<file path="config.mk">
export PLATFORM = asap7
export DESIGN_NAME = key_event
export DESIGN_NICKNAME = d
export VERILOG_FILES = /design/src/rtl/key_event.sv
export SDC_FILE = /design/constraint.sdc
export NUM_CORES = 1
export LEC_CHECK = 0
export BUFFER_PORTS_ARGS = -buffer_cell BUFx4_ASAP7_75t_R
export CAP_MARGIN = 20
export CORE_ASPECT_RATIO = 1.5
export CORE_MARGIN = 1
export CORE_UTILIZATION = 60
export CORNER = WC
export CTS_CLUSTER_SIZE = 20
export DETAILED_ROUTE_END_ITERATION = 8
export GPL_TIMING_DRIVEN = 0
export PLACE_DENSITY = 0.87
export SLEW_MARGIN = 0
export SYNTH_ARGS = -nofsm -noshare
export SYNTH_HDL_FRONTEND = slang
export SYNTH_SLANG_ARGS = --single-unit
</file>
<file path="constraint.sdc">
# times in ps, capacitances in fF
create_clock -name CLK1K -period 1195 [get_ports CLK1K]
set_input_delay 119.5 -clock CLK1K [delete_from_list [all_inputs] [get_ports CLK1K]]
set_output_delay 119.5 -clock CLK1K [all_outputs]
set_load 3 [all_outputs]
</file>
<file path="src/rtl/key_event.sv">
// rtl/key_event.sv - key gesture decoder: short, long, double click and auto-repeat pulses.
// Optional auto-repeat while held is enabled by defining KEY_EVENT_REPEAT_EN.
module key_event #(
   parameter logic ACTIVE_LOW = 1'b1,
   parameter int   LONG_MS    = 1000,
   parameter int   DBL_MS     = 300,
   parameter int   REPEAT_MS  = 200
) (
   input  logic CLK1K,
   input  logic RSTN,
   input  logic KEY_IN,
   output logic SHORT_P,
   output logic LONG_P,
   output logic DOUBLE_P,
   output logic REPEAT_P,
   output logic BUSY
);

   typedef enum logic [2:0] {IDLE, PRESS1, WAIT2, PRESS2, HELD} state_t;

   localparam logic [10:0] LONG_LAST = 11'(LONG_MS - 1);
   localparam logic [10:0] DBL_LAST  = 11'(DBL_MS - 1);
   localparam logic [10:0] CNT_MAX   = 11'h7FF;

   if (LONG_MS < 2 || LONG_MS > 2047 || DBL_MS < 2 || DBL_MS > 2047 ||
       REPEAT_MS < 2 || REPEAT_MS > 2047) begin : g_bad_param
      $error("key_event: timing parameters must lie in 2..2047");
   end

   state_t      state_q, state_d;
   logic [10:0] cnt_q, cnt_d, cnt_inc;
   logic        prev_q;
   logic        short_q, short_d;
   logic        long_q, long_d;
   logic        double_q, double_d;
   logic        busy_q;
   logic        pressed, press_edge;

   assign pressed    = KEY_IN ^ ACTIVE_LOW;
   assign press_edge = pressed & ~prev_q;
   assign cnt_inc    = (cnt_q == CNT_MAX) ? cnt_q : cnt_q + 11'd1;

`ifdef KEY_EVENT_REPEAT_EN
   localparam logic [10:0] REP_LAST = 11'(REPEAT_MS - 1);
   logic repeat_q, repeat_d;
`endif

   always_comb begin
      state_d  = state_q;
      cnt_d    = cnt_inc;
      short_d  = 1'b0;
      long_d   = 1'b0;
      double_d = 1'b0;
`ifdef KEY_EVENT_REPEAT_EN
      repeat_d = 1'b0;
`endif
      case (state_q)
         IDLE: begin
            cnt_d = '0;
            if (press_edge) state_d = PRESS1;
         end
         PRESS1: begin
            if (!pressed) begin
               state_d = WAIT2;
            end else if (cnt_q == LONG_LAST) begin
               state_d = HELD;
               long_d  = 1'b1;
            end
         end
         WAIT2: begin
            if (press_edge) begin
               state_d = PRESS2;
            end else if (cnt_q == DBL_LAST) begin
               state_d = IDLE;
               short_d = 1'b1;
            end
         end
         PRESS2: begin
            if (!pressed) begin
               state_d  = IDLE;
               double_d = 1'b1;
            end
         end
         HELD: begin
            if (!pressed) begin
               state_d = IDLE;
`ifdef KEY_EVENT_REPEAT_EN
            end else if (cnt_q == REP_LAST) begin
               repeat_d = 1'b1;
               cnt_d    = '0;
`endif
            end
         end
         default: state_d = IDLE;
      endcase
      // Every transition restarts the timer for the state being entered.
      if (state_d != state_q) cnt_d = '0;
   end

   always_ff @(posedge CLK1K or negedge RSTN) begin
      if (!RSTN) begin
         state_q  <= IDLE;
         cnt_q    <= '0;
         prev_q   <= 1'b1;
         short_q  <= 1'b0;
         long_q   <= 1'b0;
         double_q <= 1'b0;
         busy_q   <= 1'b0;
      end else begin
         state_q  <= state_d;
         cnt_q    <= cnt_d;
         prev_q   <= pressed;
         short_q  <= short_d;
         long_q   <= long_d;
         double_q <= double_d;
         busy_q   <= (state_d != IDLE);
      end
   end

`ifdef KEY_EVENT_REPEAT_EN
   always_ff @(posedge CLK1K or negedge RSTN) begin
      if (!RSTN) repeat_q <= 1'b0;
      else       repeat_q <= repeat_d;
   end
   assign REPEAT_P = repeat_q;
`else
   assign REPEAT_P = 1'b0;
`endif

   assign SHORT_P  = short_q;
   assign LONG_P   = long_q;
   assign DOUBLE_P = double_q;
   assign BUSY     = busy_q;

endmodule

</file>
# Word level (Yosys, flattened, before mapping)
# Index checks and enable logic that the tools add are counted.
# op_classes
addsub	1
multipliers	0
div	0
n_lt_le_gt_ge	0
eq_ne	9
shift	0
muxes	18
n_bitwise	3
n_reduce_logical	3
# op_table
operator	n
11-bit 2-to-1 mux	3
3-bit 2-to-1 mux	6
3-bit one-hot mux with 4 select lines	1
11-bit by 1-bit adder with 11-bit output (second input constant)	1
11-bit by 10-bit equality test with 1-bit output (second input constant)	1
11-bit equality test (second input constant)	1
11-bit by 9-bit equality test with 1-bit output (second input constant)	1
1-bit 2-to-1 mux	8
3-bit by 2-bit equality test with 1-bit output (second input constant)	2
3-bit by 1-bit equality test with 1-bit output (second input constant)	1
3-bit equality test (second input constant)	1
3-bit logical NOT	1
3-bit by 1-bit inequality test with 1-bit output (second input constant)	1
3-bit inequality test	1
3-bit nonzero test	1
1-bit NOT	2
2-bit OR reduction	1
1-bit bitwise AND	1
# word_totals
regBits	19
latchBits	0
ram_bits	0
mem_bits_ro	0
inputBits	3
out_inout_bits	5
n_memories	0

# Depth between registers and ports, before layout
# Gate-level depths: netlist of run 1.
# logic_depth
ltp_word	6
depth_mapped	8
ltp_nobuf	5

# Least setup slack after synthesis of run 1
# OpenSTA, ideal clock, no wires.
# synth_timing
path_type	flip-flop to flip-flop
start	register cnt_q[0]
end	register cnt_q[2]
setup_ps	32.4
t_arrival_ps	476.1
t_required_ps	1162.6
setup_slack_ps	686.5
path_stages_with_launch	7
path_buffers	1
period_less_slack_ps	508.5
cell_sequence	DFFASRHQNx1 OR5x2 OR5x1 NOR2x1 OR2x2 OA211x2 BUFx6f
# synth_between
elab_chain_len	6
elab_cells_between_ends	14
classes_between	1 x add/sub; 5 x eq/ne; 8 x mux
# synth_rtl
item	line	rtl
start: declaration	31	logic [10:0] cnt_q, cnt_d, cnt_inc;
start signal: assignment	111	cnt_q <= cnt_d;
11-bit by 10-bit equality test with 1-bit output / 11-bit by 9-bit equality test with 1-bit output (equally long branches)	65, 73	
3-bit 2-to-1 mux (on tied branches)	65, 73	
3-bit 2-to-1 mux (on tied branches)	63, 71	
3-bit one-hot mux with 4 select lines	57	case (state_q)
3-bit inequality test	97	if (state_d != state_q) cnt_d = '0;
3-bit by 1-bit inequality test with 1-bit output (no source line) / 11-bit 2-to-1 mux (equally long branches)	n/a	
# Several ways; a longest one is shown, not always the timed one. The select of a mux whose other input is x is not followed.
# A chain may end at the register's enable or synchronous reset.

# Final worst setup path of run 1
# Ends and elaborated chain as after synthesis.

==> summary.md, run 1 <==
| Metric | Value |
|---|---|
| Max Cap Violations | `0` |
| Final Slew Violations | `0` |
| DRT Pass-1 Iters | `3` |
| Post-route minimum period | `between 500 and 600 ps` |
| Sw frac | `0.402` |
| Register area | `approximately 7 um2` |
| Final nets | `around 160` |
| Crit path capture type | `flip-flop` |
| HP Class | `input port to async pin` |
| Top-area cell type share of the netlist area | `0.390` |
| Cell accounting for the most synthesized area | `DFFASRHQNx1` |
| Avg WL per Cell | `around 1.5 um` |
| Fraction of registers with async set/reset | `1.00` |
| Die X | `around 6.5 um` |
| Boundary Pins | `8` |
| Vias in the first global route | `1209` |
| RSZ-0062 raised after global routing | `false` |
| Hold WS | `52.2 ps` |
| Area occupied by multi-input gates | `approximately 8.5 um2` |
| Synth cell count leaders | `19 x DFFASRHQNx1, 14 x INVx1, 11 x BUFx2, 11 x OA211x2, 9 x BUFx6f` |
| Setup CP Type | `flip-flop to flip-flop` |
| CTS tree | `done` |
| Die Area | `57.4 um2` |
| Max Root-Sink Buffers | `2` |
| Largest net degree at the start of global routing | `20` |
| Port bufs | `6` |
| Slew margin rel. | `0.695` |
| Complex-gate fraction of the synthesized area | `0.199` |
| Hold Fails Final Rpt | `0` |
| Reg power frac | `0.302` |
| Synth Cell Area | `about 18 um2` |
| Remaining antenna violation count | `0` |
| Die span in y | `between 8 and 9 um` |
| Crit-path slowest cell | `DFFASRHQNx1` |
| Crit path required time | `roughly 1200 ps` |
| Syn Area/Cell | `0.140 um2` |
| DRC | `0` |
| Yosys reg bits | `19` |
| Initial Utilization | `0.636` |
| Layout cell share with drive strength beyond 1 | `0.375` |
| Worst setup margin | `650 ps` |
| Count leader, synth | `DFFASRHQNx1` |
| Setup TNS | `0 ps` |
| Vias per cell | `around 6.2` |
| Adder-Cell Fraction of Synth Area | `0` |
| Cells after Synth | `approximately 130` |
| Final setup vio count | `0` |
| Clock Sinks | `19` |
| Total GRT Usage | `0.0723` |
| Worst-case vdd ir drop | `between 0.001 and 0.0015 V` |
| CP Data Arrival Time | `between 500 and 600 ps` |
| Global-route wire length before repair | `~520 um` |
| Pre-CTS worst setup slack | `roughly 660 ps` |
| Filler cells | `158` |
| Vias | `roughly 1300` |
| Clk pin slew, worst setup/hold paths | `between 40 and 50 ps` |
| CTS root buf | `BUFx2` |
| P_leak | `259 nW` |
| Setup Skew | `5.66 ps` |
| Buf/Inv on CP | `1` |
| ANT cells | `0` |
| Worst setup SP type | `flip-flop` |
| Row cnt | `24` |
| Share of total power in the clock network | `0.158` |
| Skew-Pair Late Insertion Delay | `between 60 and 70 ps` |
| First DRT Iteration DRCs | `15` |
| Internal power | `about 26 uW` |
| Post-CTS sizing | `0` |
| Grt ovf | `0` |
| Main synth FF type | `DFFASRHQNx1` |
| Synth cell types | `28` |
| Syn. warnings | `1` |
| Largest cells by area after synthesis | `DFFASRHQNx1 39%, BUFx6f 7.1%, OA211x2 6.9%, BUFx2 4.3%, AO21x1 3.8%` |
| CTS buffer count | `3` |
| Register area share after synthesis | `0.390` |
| Switching Power | `17.8 uW` |
| # H-tree levels | `1` |
| Pwr/cell area | `slightly above 2000 mW/mm2` |
| Total core area | `around 29 um2` |
| WL final | `approximately 310 um` |
| Max Fanout on Critical Path | `8` |
| Comb power frac | `0.540` |
| XOR/XNOR Fraction of Synth Area | `0.0434` |
| Simple-Gate Fraction of Synth Area | `0.215` |
| Fmax achieved | `around 1.8 GHz` |
| Detail Placement HPWL | `between 200 and 250 um` |
| Worst slew pin tran | `just under 100 ps` |
| Hold buffers post-CTS | `0` |
| Status | `completed` |
| Period utilisation layout | `0.456` |
| Slowest cell delay on critical path | `about 130 ps` |
| CP cell instances | `OR5x2 -> OR5x1 -> NOR2x1 -> OR2x2 -> OA211x2 -> BUFx6f` |
| Setup Buffers After CTS | `0` |
| Crit-path leading delay family | `simple AND/OR/NAND/NOR gates` |
| Gpl congestion | `0.494` |
| Area grow syn2layout | `16.7%` |
| Largest family of logic cells by synthesized area | `simple AND/OR/NAND/NOR gates` |
==> layout by cell type, fill, tap and decap left out, drive strengths merged, types with 5 or more instances in the layout <==
cell / count
BUF: 30
DFFASRHQN: 19
TIEHI: 19
INV: 14
OA211: 11
AO21: 8
OR3: 7
OA21: 6
AND3: 6
OR4: 5
==> stage by stage <==
step | utilization | instances | instance area [um2] | power (mW)
after floorplan | - | 150 | 19.3 | 0.0337
after global placement | 0.732 | 204 | 21.3 | 0.0369
after detailed placement | 0.732 | 204 | 21.3 | 0.0373
after CTS | 0.742 | 208 | 21.6 | 0.0443
after global routing | 0.742 | 208 | 21.6 | 0.0460
final | 0.742 | 208 | 21.6 | 0.0443
==> flip-flops by register name, summed over array words and instances (netlist names) <==
signal	count
DOUBLE_P	1
SHORT_P	1
BUSY	1
state_q	3
cnt_q	11
LONG_P	1
prev_q	1
==> kinds of logic (layout without fill, tap and decap cells) <==
family          count (synthesis)  in the layout
compound gates                 32             32
simple gates                   40             40
other cells                     2             20
xor+xnor                        5              5
buf+inv                        34             44
flops                          19             19
==> cell type report <==
cell class,count,share of cell area
multi-input cells,77,0.392
well taps,48,0.0649
plain buffers,20,0.0980
tie cells,20,0.0406
flip-flops and latches,19,0.334
inverters,14,0.0284
clock buffers,4,0.0135
repair buffers,6,0.0284
==> path summary, 6_finish.rpt <==
check,start,to,slack (ps),cells after the start
min in group CLK1K,KEY_IN,state_q[2]$_DFF_PN0_,71,2
max,cnt_q[0]$_DFFE_PN0P_,cnt_q[2]$_DFFE_PN0P_,650,6
max in group asynchronous,RSTN,prev_q$_DFF_PN1_,1093,1
min,RSTN,cnt_q[5]$_DFFE_PN0P_,52,1
min reg2reg,prev_q$_DFF_PN1_,SHORT_P$_DFF_PN0_,110,2
max reg2reg,cnt_q[0]$_DFFE_PN0P_,cnt_q[2]$_DFFE_PN0P_,650,6
==> per-layer routing <==
metal  up-vias  wire [um]  global-route usage  part of all wire
M1         487          -                   -                 -
M2         714         90               0.127              0.29
M4          11         22              0.0112             0.071
M7           -          0                   0                 0
M5           0          8              0.0279             0.026
M6           0          0                   0                 0
M3          75        190               0.178              0.61
==> power groups by stage <==
stage | clock network, mW | registers [mW] | logic (mW)
finish | 0.00701 | 0.0134 | 0.0240
global placement | 0 | 0.0137 | 0.0232
global route | 0.00772 | 0.0135 | 0.0248
CTS | 0.00714 | 0.0134 | 0.0238
detailed placement | 0 | 0.0137 | 0.0236
floorplan | 0 | 0.0136 | 0.0201
No activity file was read; power rests on OpenSTA's default activity.
==> run 2, diff against run 1 <==
--- a/config.mk
+++ b/config.mk
@@ -9,12 +9,12 @@
 export CAP_MARGIN = 20
 export CORE_ASPECT_RATIO = 1.5
 export CORE_MARGIN = 1
-export CORE_UTILIZATION = 60
+export CORE_UTILIZATION = 54
 export CORNER = WC
 export CTS_CLUSTER_SIZE = 20
 export DETAILED_ROUTE_END_ITERATION = 8
 export GPL_TIMING_DRIVEN = 0
-export PLACE_DENSITY = 0.87
+export PLACE_DENSITY = 0.83
 export SLEW_MARGIN = 0
 export SYNTH_ARGS = -nofsm -noshare
 export SYNTH_HDL_FRONTEND = slang
==> constraint.sdc (replaced) <==
# times in ps, capacitances in fF
create_clock -name CLK1K -period 476 [get_ports CLK1K]
set_input_delay 47.6 -clock CLK1K [delete_from_list [all_inputs] [get_ports CLK1K]]
set_output_delay 47.6 -clock CLK1K [all_outputs]
set_load 3 [all_outputs]
==> run 2 against run 1 <==
Sequential power is 150% higher. Register-to-register slack got worse by 650 ps. Fmax increased by 15%. Setup slack got worse by 650 ps. First-iteration DRC count is 87% lower. Critical path type unchanged. Clock power is 150% higher. Final cell count up 8.2%. Clock-buffer cell count is the same. Non-clock buffer count is 13 higher. Critical endpoint is now cnt_q[9]$_DFFE_PN0P_. Wire length is 4.8% higher. Power rose by 150%.
==> summary.md, run 2 (same netlist as run 1, synthesis figures left out) <==
| Metric | Value |
|---|---|
| R2R Path End | `cnt_q[9]$_DFFE_PN0P_` |
| Boundary Pins | `8 (unchanged)` |
| Setup CP Type | `flip-flop to flip-flop` |
| Max Cap Violations | `0 (unchanged)` |
| Die Area | `62.1 um2 (+8.1%)` |
| Worst Setup SP | `cnt_q[0]$_DFFE_PN0P_` |
| Final setup vio count | `0 (unchanged)` |
| Layout cell share with drive strength beyond 1 | `0.439 (+0.0643)` |
| Fmax achieved | `2.11 GHz (+15%)` |
| Final nets | `177 (+7.9%)` |
| # H-tree levels | `1 (unchanged)` |
| Initial Utilization | `0.560 (-0.0759)` |
| Die X | `6.78 um (+3.8%)` |
| Worst slew pin tran | `89.9 ps (-7.60 ps)` |
| CTS root buf | `BUFx2` |
| Final Slew Violations | `0 (unchanged)` |
| Worst setup SP type | `flip-flop` |
| Post-route minimum period | `474 ps (-70.5 ps)` |
| Avg WL per Cell | `1.45 um (-3.1%)` |
| Vias per cell | `5.81 (-6.0%)` |
| Vias in the first global route | `1248 (+3.2%)` |
| DRT Pass-1 Iters | `3 (unchanged)` |
| Total core area | `33.0 um2 (+14%)` |
| Worst reg2reg setup slack | `2 ps (-648 ps)` |
| Total GRT Usage | `0.0680 (-0.00435)` |
| CTS tree | `done` |
| Skew-Pair Late Insertion Delay | `67 ps (about the same)` |
| Commonest non-fill, non-tap cell in the layout | `BUFx2` |
| Largest register FFs | `11 (unchanged)` |
| FF-to-FF Start | `cnt_q[0]$_DFFE_PN0P_` |
| P_leak | `260 nW (+0.66%)` |
| Worst setup path end | `cnt_q[9]$_DFFE_PN0P_` |
| Detail Placement HPWL | `230 um (-4.0%)` |
| Final core utilization | `0.682 (-0.0608)` |
| Clk pin slew, worst setup/hold paths | `49 ps (about the same)` |
| Gpl congestion | `0.485 (-1.9%)` |
| Crit-path leading delay family | `simple AND/OR/NAND/NOR gates` |
| ANT cells | `0 (unchanged)` |
| Crit path capture type | `flip-flop` |
| DRC | `0 (unchanged)` |
| Grt ovf | `0 (unchanged)` |
| Clock Sinks | `19 (unchanged)` |
| Status | `completed` |
| WL final | `326 um (+4.8%)` |
| Largest regs | `cnt_q x11, state_q x3` |
| Crit path depth | `6 (unchanged)` |
| Remaining antenna violation count | `0 (unchanged)` |
| Setup Skew | `5.95 ps (+0.289 ps)` |
| Crit-path slowest cell | `DFFASRHQNx1` |
| Period utilisation layout | `0.996 (+0.540)` |
| Crit path required time | `543 ps (-700 ps)` |
| RSZ-0062 raised after global routing | `true` |
| Area grow syn2layout | `21.7%` |
| Slowest cell delay on critical path | `118 ps (-11 ps)` |
| Pwr/cell area | `4920 mW/mm2 (+140%)` |
| First DRT Iteration DRCs | `2 (-13)` |
| FF-to-FF path depth | `6 (unchanged)` |
| CTS buffer count | `3 (unchanged)` |
| Slew margin rel. | `0.719 (+0.0237)` |
| CP Data Arrival Time | `541 ps (-51 ps)` |
| HP Class | `input port to flip-flop` |
| Max Root-Sink Buffers | `2 (unchanged)` |
| Hold Fails Final Rpt | `0 (unchanged)` |
| Vias | `1308 (+1.6%)` |
| CP cell instances | `OR5x2 -> OR5x1 -> OR3x1 -> AND3x1 -> OA211x2 -> BUFx6f` |
| Most frequent cells in the layout | `28 x BUFx2, 19 x DFFASRHQNx1, 19 x TIEHIx1, 12 x INVx1, 11 x OA211x2` |
| Die span in y | `9.16 um (+4.2%)` |
| Hold WS | `22.2 ps (-30.0 ps)` |
| Port bufs | `6 (unchanged)` |
| Largest net degree at the start of global routing | `20 (unchanged)` |
| Worst-case vdd ir drop | `0.00241 V (+70%)` |
| Buf/Inv on CP | `1 (unchanged)` |
| Largest register by flop count | `cnt_q` |
| Row cnt | `26 (+8.3%)` |
| Max Fanout on Critical Path | `4 (-4)` |
| Global-route wire length before repair | `538 um (+3.3%)` |
## run 2: repair_timing
action	CTS	global route
resized for setup	1	4
pin swaps	8	9
endpoints found under the setup margin	9	7
hold buffers	2	1
endpoints found under the hold margin	20	7
setup buffers	12	4
## run 2: how the worst min path moves through the flow
| stage | startpoint | to | slack [ps] | cells past startpoint |
|---|---|---|---|---|
| 2_1_floorplan | RSTN | prev_q$_DFF_PN1_ | 5 | 0 |
| 3_3_place_gp | RSTN | cnt_q[10]$_DFFE_PN0P_ | 65 | 1 |
| 3_5_place_dp | RSTN | DOUBLE_P$_DFF_PN0_ | 65 | 1 |
| 4_1_cts | RSTN | DOUBLE_P$_DFF_PN0_ | 2 | 2 |
| 5_1_grt | KEY_IN | state_q[2]$_DFF_PN0_ | 18 | 3 |
| 6_report | KEY_IN | state_q[2]$_DFF_PN0_ | 22 | 3 |
## run 2: report_power, final
part	internal, mW	leakage (nW)	switching [mW]
clock	0.00666	3.77	0.0108
combinational	0.0283	219	0.0319
sequential	0.0305	37.4	0.00231
## run 2: worst min-delay path, cell delays in order
cell	delay (ps)
BUFx2	19
BUFx4	36
AOI21x1	16
## run 2: layout make-up
type | instances | area (um2)
Fill cell | 179 | 10.5
Multi-Input combinational cell | 77 | 8.51
Sequential cell | 19 | 7.20
Timing Repair Buffer | 25 | 2.11
Tap cell | 52 | 1.52
Buffer | 14 | 1.33
Tie cell | 20 | 0.875
Inverter | 14 | 0.642
Clock buffer | 4 | 0.292
## run 2: metrics by stage
step | std cells | TNS [ps] | total power [mW] | setup slack, ps | area (um2)
2_1_floorplan | 150 | -91.0 | 0.0842 | -11.4 | 19.3
3_3_place_gp | 208 | -275 | 0.0924 | -32.9 | 21.4
3_5_place_dp | 208 | -299 | 0.0933 | -35.5 | 21.4
4_1_cts | 224 | -0.646 | 0.114 | -0.646 | 22.5
5_1_grt | 225 | -8.35 | 0.115 | -3.57 | 22.5
6_report | 225 | 0 | 0.111 | 1.74 | 22.5
## run 2: metal layers
layer  GRT usage  routed length [um]
M5        0.0243                   7
M7             0                   0
M4        0.0128                  18
M6             0                   0
M3         0.155                 199
M2         0.132                 100
==> run 3, diff against run 2 <==
--- a/config.mk
+++ b/config.mk
@@ -9,12 +9,12 @@
 export CAP_MARGIN = 20
 export CORE_ASPECT_RATIO = 1.5
 export CORE_MARGIN = 1
-export CORE_UTILIZATION = 54
+export CORE_UTILIZATION = 60
 export CORNER = WC
 export CTS_CLUSTER_SIZE = 20
 export DETAILED_ROUTE_END_ITERATION = 8
 export GPL_TIMING_DRIVEN = 0
-export PLACE_DENSITY = 0.83
+export PLACE_DENSITY = 0.87
 export SLEW_MARGIN = 0
 export SYNTH_ARGS = -nofsm -noshare
 export SYNTH_HDL_FRONTEND = slang
==> constraint.sdc (replaced) <==
# times in ps, capacitances in fF
create_clock -name CLK1K -period 590 [get_ports CLK1K]
set_input_delay 59 -clock CLK1K [delete_from_list [all_inputs] [get_ports CLK1K]]
set_output_delay 59 -clock CLK1K [all_outputs]
set_load 3 [all_outputs]
==> run 3 against run 2 <==
Global-route usage grew 0.45 points. Wire length shrank 5.2%. Setup slack gained 44 ps. Largest power group unchanged. Power shrank 19%. Fmax shrank 13%. Clock-buffer cell count is the same. Sequential cell count is the same. Die area shrank 7.5%. Clock power shrank 19%. Register-to-register slack gained 44 ps.
==> summary.md, run 3 (same netlist as run 1, synthesis figures left out) <==
| Metric | Value |
|---|---|
| RSZ-0062 raised after global routing | `false` |
| DRT Pass-1 Iters | `3 (unchanged)` |
| Largest register FFs | `11 (unchanged)` |
| CTS root buf | `BUFx2` |
| Initial Utilization | `0.636 (+0.0759)` |
| Most frequent cells in the layout | `19 x DFFASRHQNx1, 19 x TIEHIx1, 16 x BUFx2, 14 x INVx1, 11 x OA211x2` |
| Crit path capture type | `flip-flop` |
| Boundary Pins | `8 (unchanged)` |
| M4 WL | `20 um (+11%)` |
| Gpl congestion | `0.494 (+2.0%)` |
| Area grow syn2layout | `17.1%` |
| Grt ovf | `0 (unchanged)` |
| CTS buffer count | `3 (unchanged)` |
| CP cell instances | `OR5x2 -> OR5x1 -> NOR2x1 -> OR2x2 -> OA211x2 -> BUFx6f` |
| Detail Placement HPWL | `240 um (+4.1%)` |
| Hold Fails Final Rpt | `0 (unchanged)` |
| Final core utilization | `0.745 (+0.0633)` |
| Port bufs | `6 (unchanged)` |
| Switching Power | `36.1 uW (-20%)` |
| Final setup vio count | `0 (unchanged)` |
| Max Cap Violations | `0 (unchanged)` |
| Worst setup SP type | `flip-flop` |
| Skew-Pair Late Insertion Delay | `67 ps (about the same)` |
| Row cnt | `24 (-7.7%)` |
| Die Area | `57.4 um2 (-7.5%)` |
| Worst hold endpoint | `state_q[2]$_DFF_PN0_` |
| FF-to-FF Start | `cnt_q[0]$_DFFE_PN0P_` |
| Sw frac | `0.403 (-0.00355)` |
| Reg power frac | `0.302 (+0.005)` |
| Total core area | `29.0 um2 (-12%)` |
| Largest register by flop count | `cnt_q` |
| Max Fanout on Critical Path | `8 (+4)` |
| Placed cells | `204 (-1.9%)` |
| Die X | `6.53 um (-3.6%)` |
| Design Power | `89.6 uW (-19%)` |
| Filler cells | `158 (-12%)` |
| Clk pin slew, worst setup/hold paths | `48 ps (about the same)` |
| Slew margin rel. | `0.702 (-0.0173)` |
| Remaining antenna violation count | `0 (unchanged)` |
| Register area | `7.20 um2 (unchanged)` |
| Final nets | `165 (-6.8%)` |
| Setup CP Type | `flip-flop to flip-flop` |
| Avg WL per Cell | `1.48 um (+2.0%)` |
| CTS tree | `done` |
| Final Slew Violations | `0 (unchanged)` |
| Hold WS | `11.1 ps (-11.1 ps)` |
| Layout cell share with drive strength beyond 1 | `0.379 (-0.0604)` |
| ANT cells | `0 (unchanged)` |
| Total GRT Usage | `0.0725 (+0.00447)` |
| Crit path required time | `637 ps (+94 ps)` |
| M2 WL | `91 um (-9.0%)` |
| Worst reg2reg setup slack | `46 ps (+44 ps)` |
| Worst slew pin tran | `95.5 ps (+5.55 ps)` |
| Die span in y | `8.80 um (-4.0%)` |
| Vias | `1279 (-2.2%)` |
| Worst-case vdd ir drop | `0.00287 V (+19%)` |
| Largest net degree at the start of global routing | `20 (unchanged)` |
| Pre-CTS worst setup slack | `55.5 ps (+91.0 ps)` |
| Fmax achieved | `1.84 GHz (-13%)` |
| Status | `completed` |
| Worst setup margin | `45.9 ps (+44.1 ps)` |
| Placed Area | `21.3 um2 (-0.82%)` |
| Final Instance Area | `21.6 um2 (-3.8%)` |
| CP Data Arrival Time | `591 ps (+50 ps)` |
| Vias per cell | `6.12 (+5.3%)` |
| FF-to-FF path depth | `6 (unchanged)` |
| Min-delay src | `KEY_IN` |
| # H-tree levels | `1 (unchanged)` |
| Global-route wire length before repair | `522 um (-3.0%)` |
| Share of total power in the clock network | `0.158 (about the same)` |
| Largest regs | `cnt_q x11, state_q x3` |
| R2R Path End | `cnt_q[2]$_DFFE_PN0P_` |
| Setup Skew | `5.60 ps (-0.353 ps)` |
| Slowest cell delay on critical path | `129 ps (+11 ps)` |
| Worst Setup SP | `cnt_q[0]$_DFFE_PN0P_` |
| Max Root-Sink Buffers | `2 (unchanged)` |
| Internal power | `53.2 uW (-19%)` |
| Hold Path Stages | `2 (-1)` |
| WL final | `309 um (-5.2%)` |
| P_leak | `259 nW (-0.29%)` |
| HP Class | `input port to flip-flop` |
| Vias in the first global route | `1217 (-2.5%)` |
| Area occupied by multi-input gates | `8.46 um2 (-0.68%)` |
| Setup TNS | `0 ps (unchanged)` |
| Pwr/cell area | `4140 mW/mm2 (-16%)` |
| Final std cells w/o fill | `209 (-7.1%)` |
| Crit-path slowest cell | `DFFASRHQNx1` |
| DRC | `0 (unchanged)` |
| Clock Sinks | `19 (unchanged)` |
| Post-route minimum period | `544 ps (+69.9 ps)` |
| M3 routed WL | `189 um (-5.0%)` |
| Comb power frac | `0.540 (-0.005)` |
| First DRT Iteration DRCs | `9 (+7)` |
| Post-CTS sizing | `0 (-1)` |
| Period utilisation layout | `0.922 (-0.0741)` |
## run 3: worst max-delay path, delay by kind of cell (launching register included)
kind / cells / cell delay, ps
and+or+nand+nor: 4 / 328
DFF: 1 / 129
AOI/OAI and AO/OA: 1 / 41
buffers and inverters: 1 / 24
## run 3: per-layer routing
layer	part of all wire	GRT usage
M7	0	0
M6	0	0
M5	0.026	0.0279
M4	0.065	0.0112
M3	0.61	0.178
M2	0.29	0.127
## run 3: how the worst max path moves through the flow
stage	slack, ps	cells past startpoint	to
2_1_floorplan	81	6	cnt_q[2]$_DFFE_PN0P_
3_3_place_gp	59	6	cnt_q[2]$_DFFE_PN0P_
3_5_place_dp	56	6	cnt_q[2]$_DFFE_PN0P_
4_1_cts	51	6	cnt_q[2]$_DFFE_PN0P_
5_1_grt	41	6	cnt_q[2]$_DFFE_PN0P_
6_report	46	6	cnt_q[2]$_DFFE_PN0P_
## run 3: repair_timing
item | 4_1_cts | 5_1_grt
setup buffers | 0 | 0
hold endpoints to repair | 19 | 0
hold buffers | 1 | 0
## run 3: power groups by stage
stage          clock (mW)  sequential [mW]  combinational [mW]
2_1_floorplan           0           0.0274              0.0405
3_3_place_gp            0           0.0277              0.0468
3_5_place_dp            0           0.0277              0.0476
4_1_cts            0.0145           0.0271              0.0480
5_1_grt            0.0156           0.0273              0.0501
6_report           0.0141           0.0271              0.0484
## run 3: layout make-up
cell class,count,share of cell area
multi-input cells,77,0.391
flip-flops and latches,19,0.333
well taps,48,0.0647
tie cells,20,0.0404
clock buffers,4,0.0135
repair buffers,7,0.0317
plain buffers,20,0.0977
inverters,14,0.0283
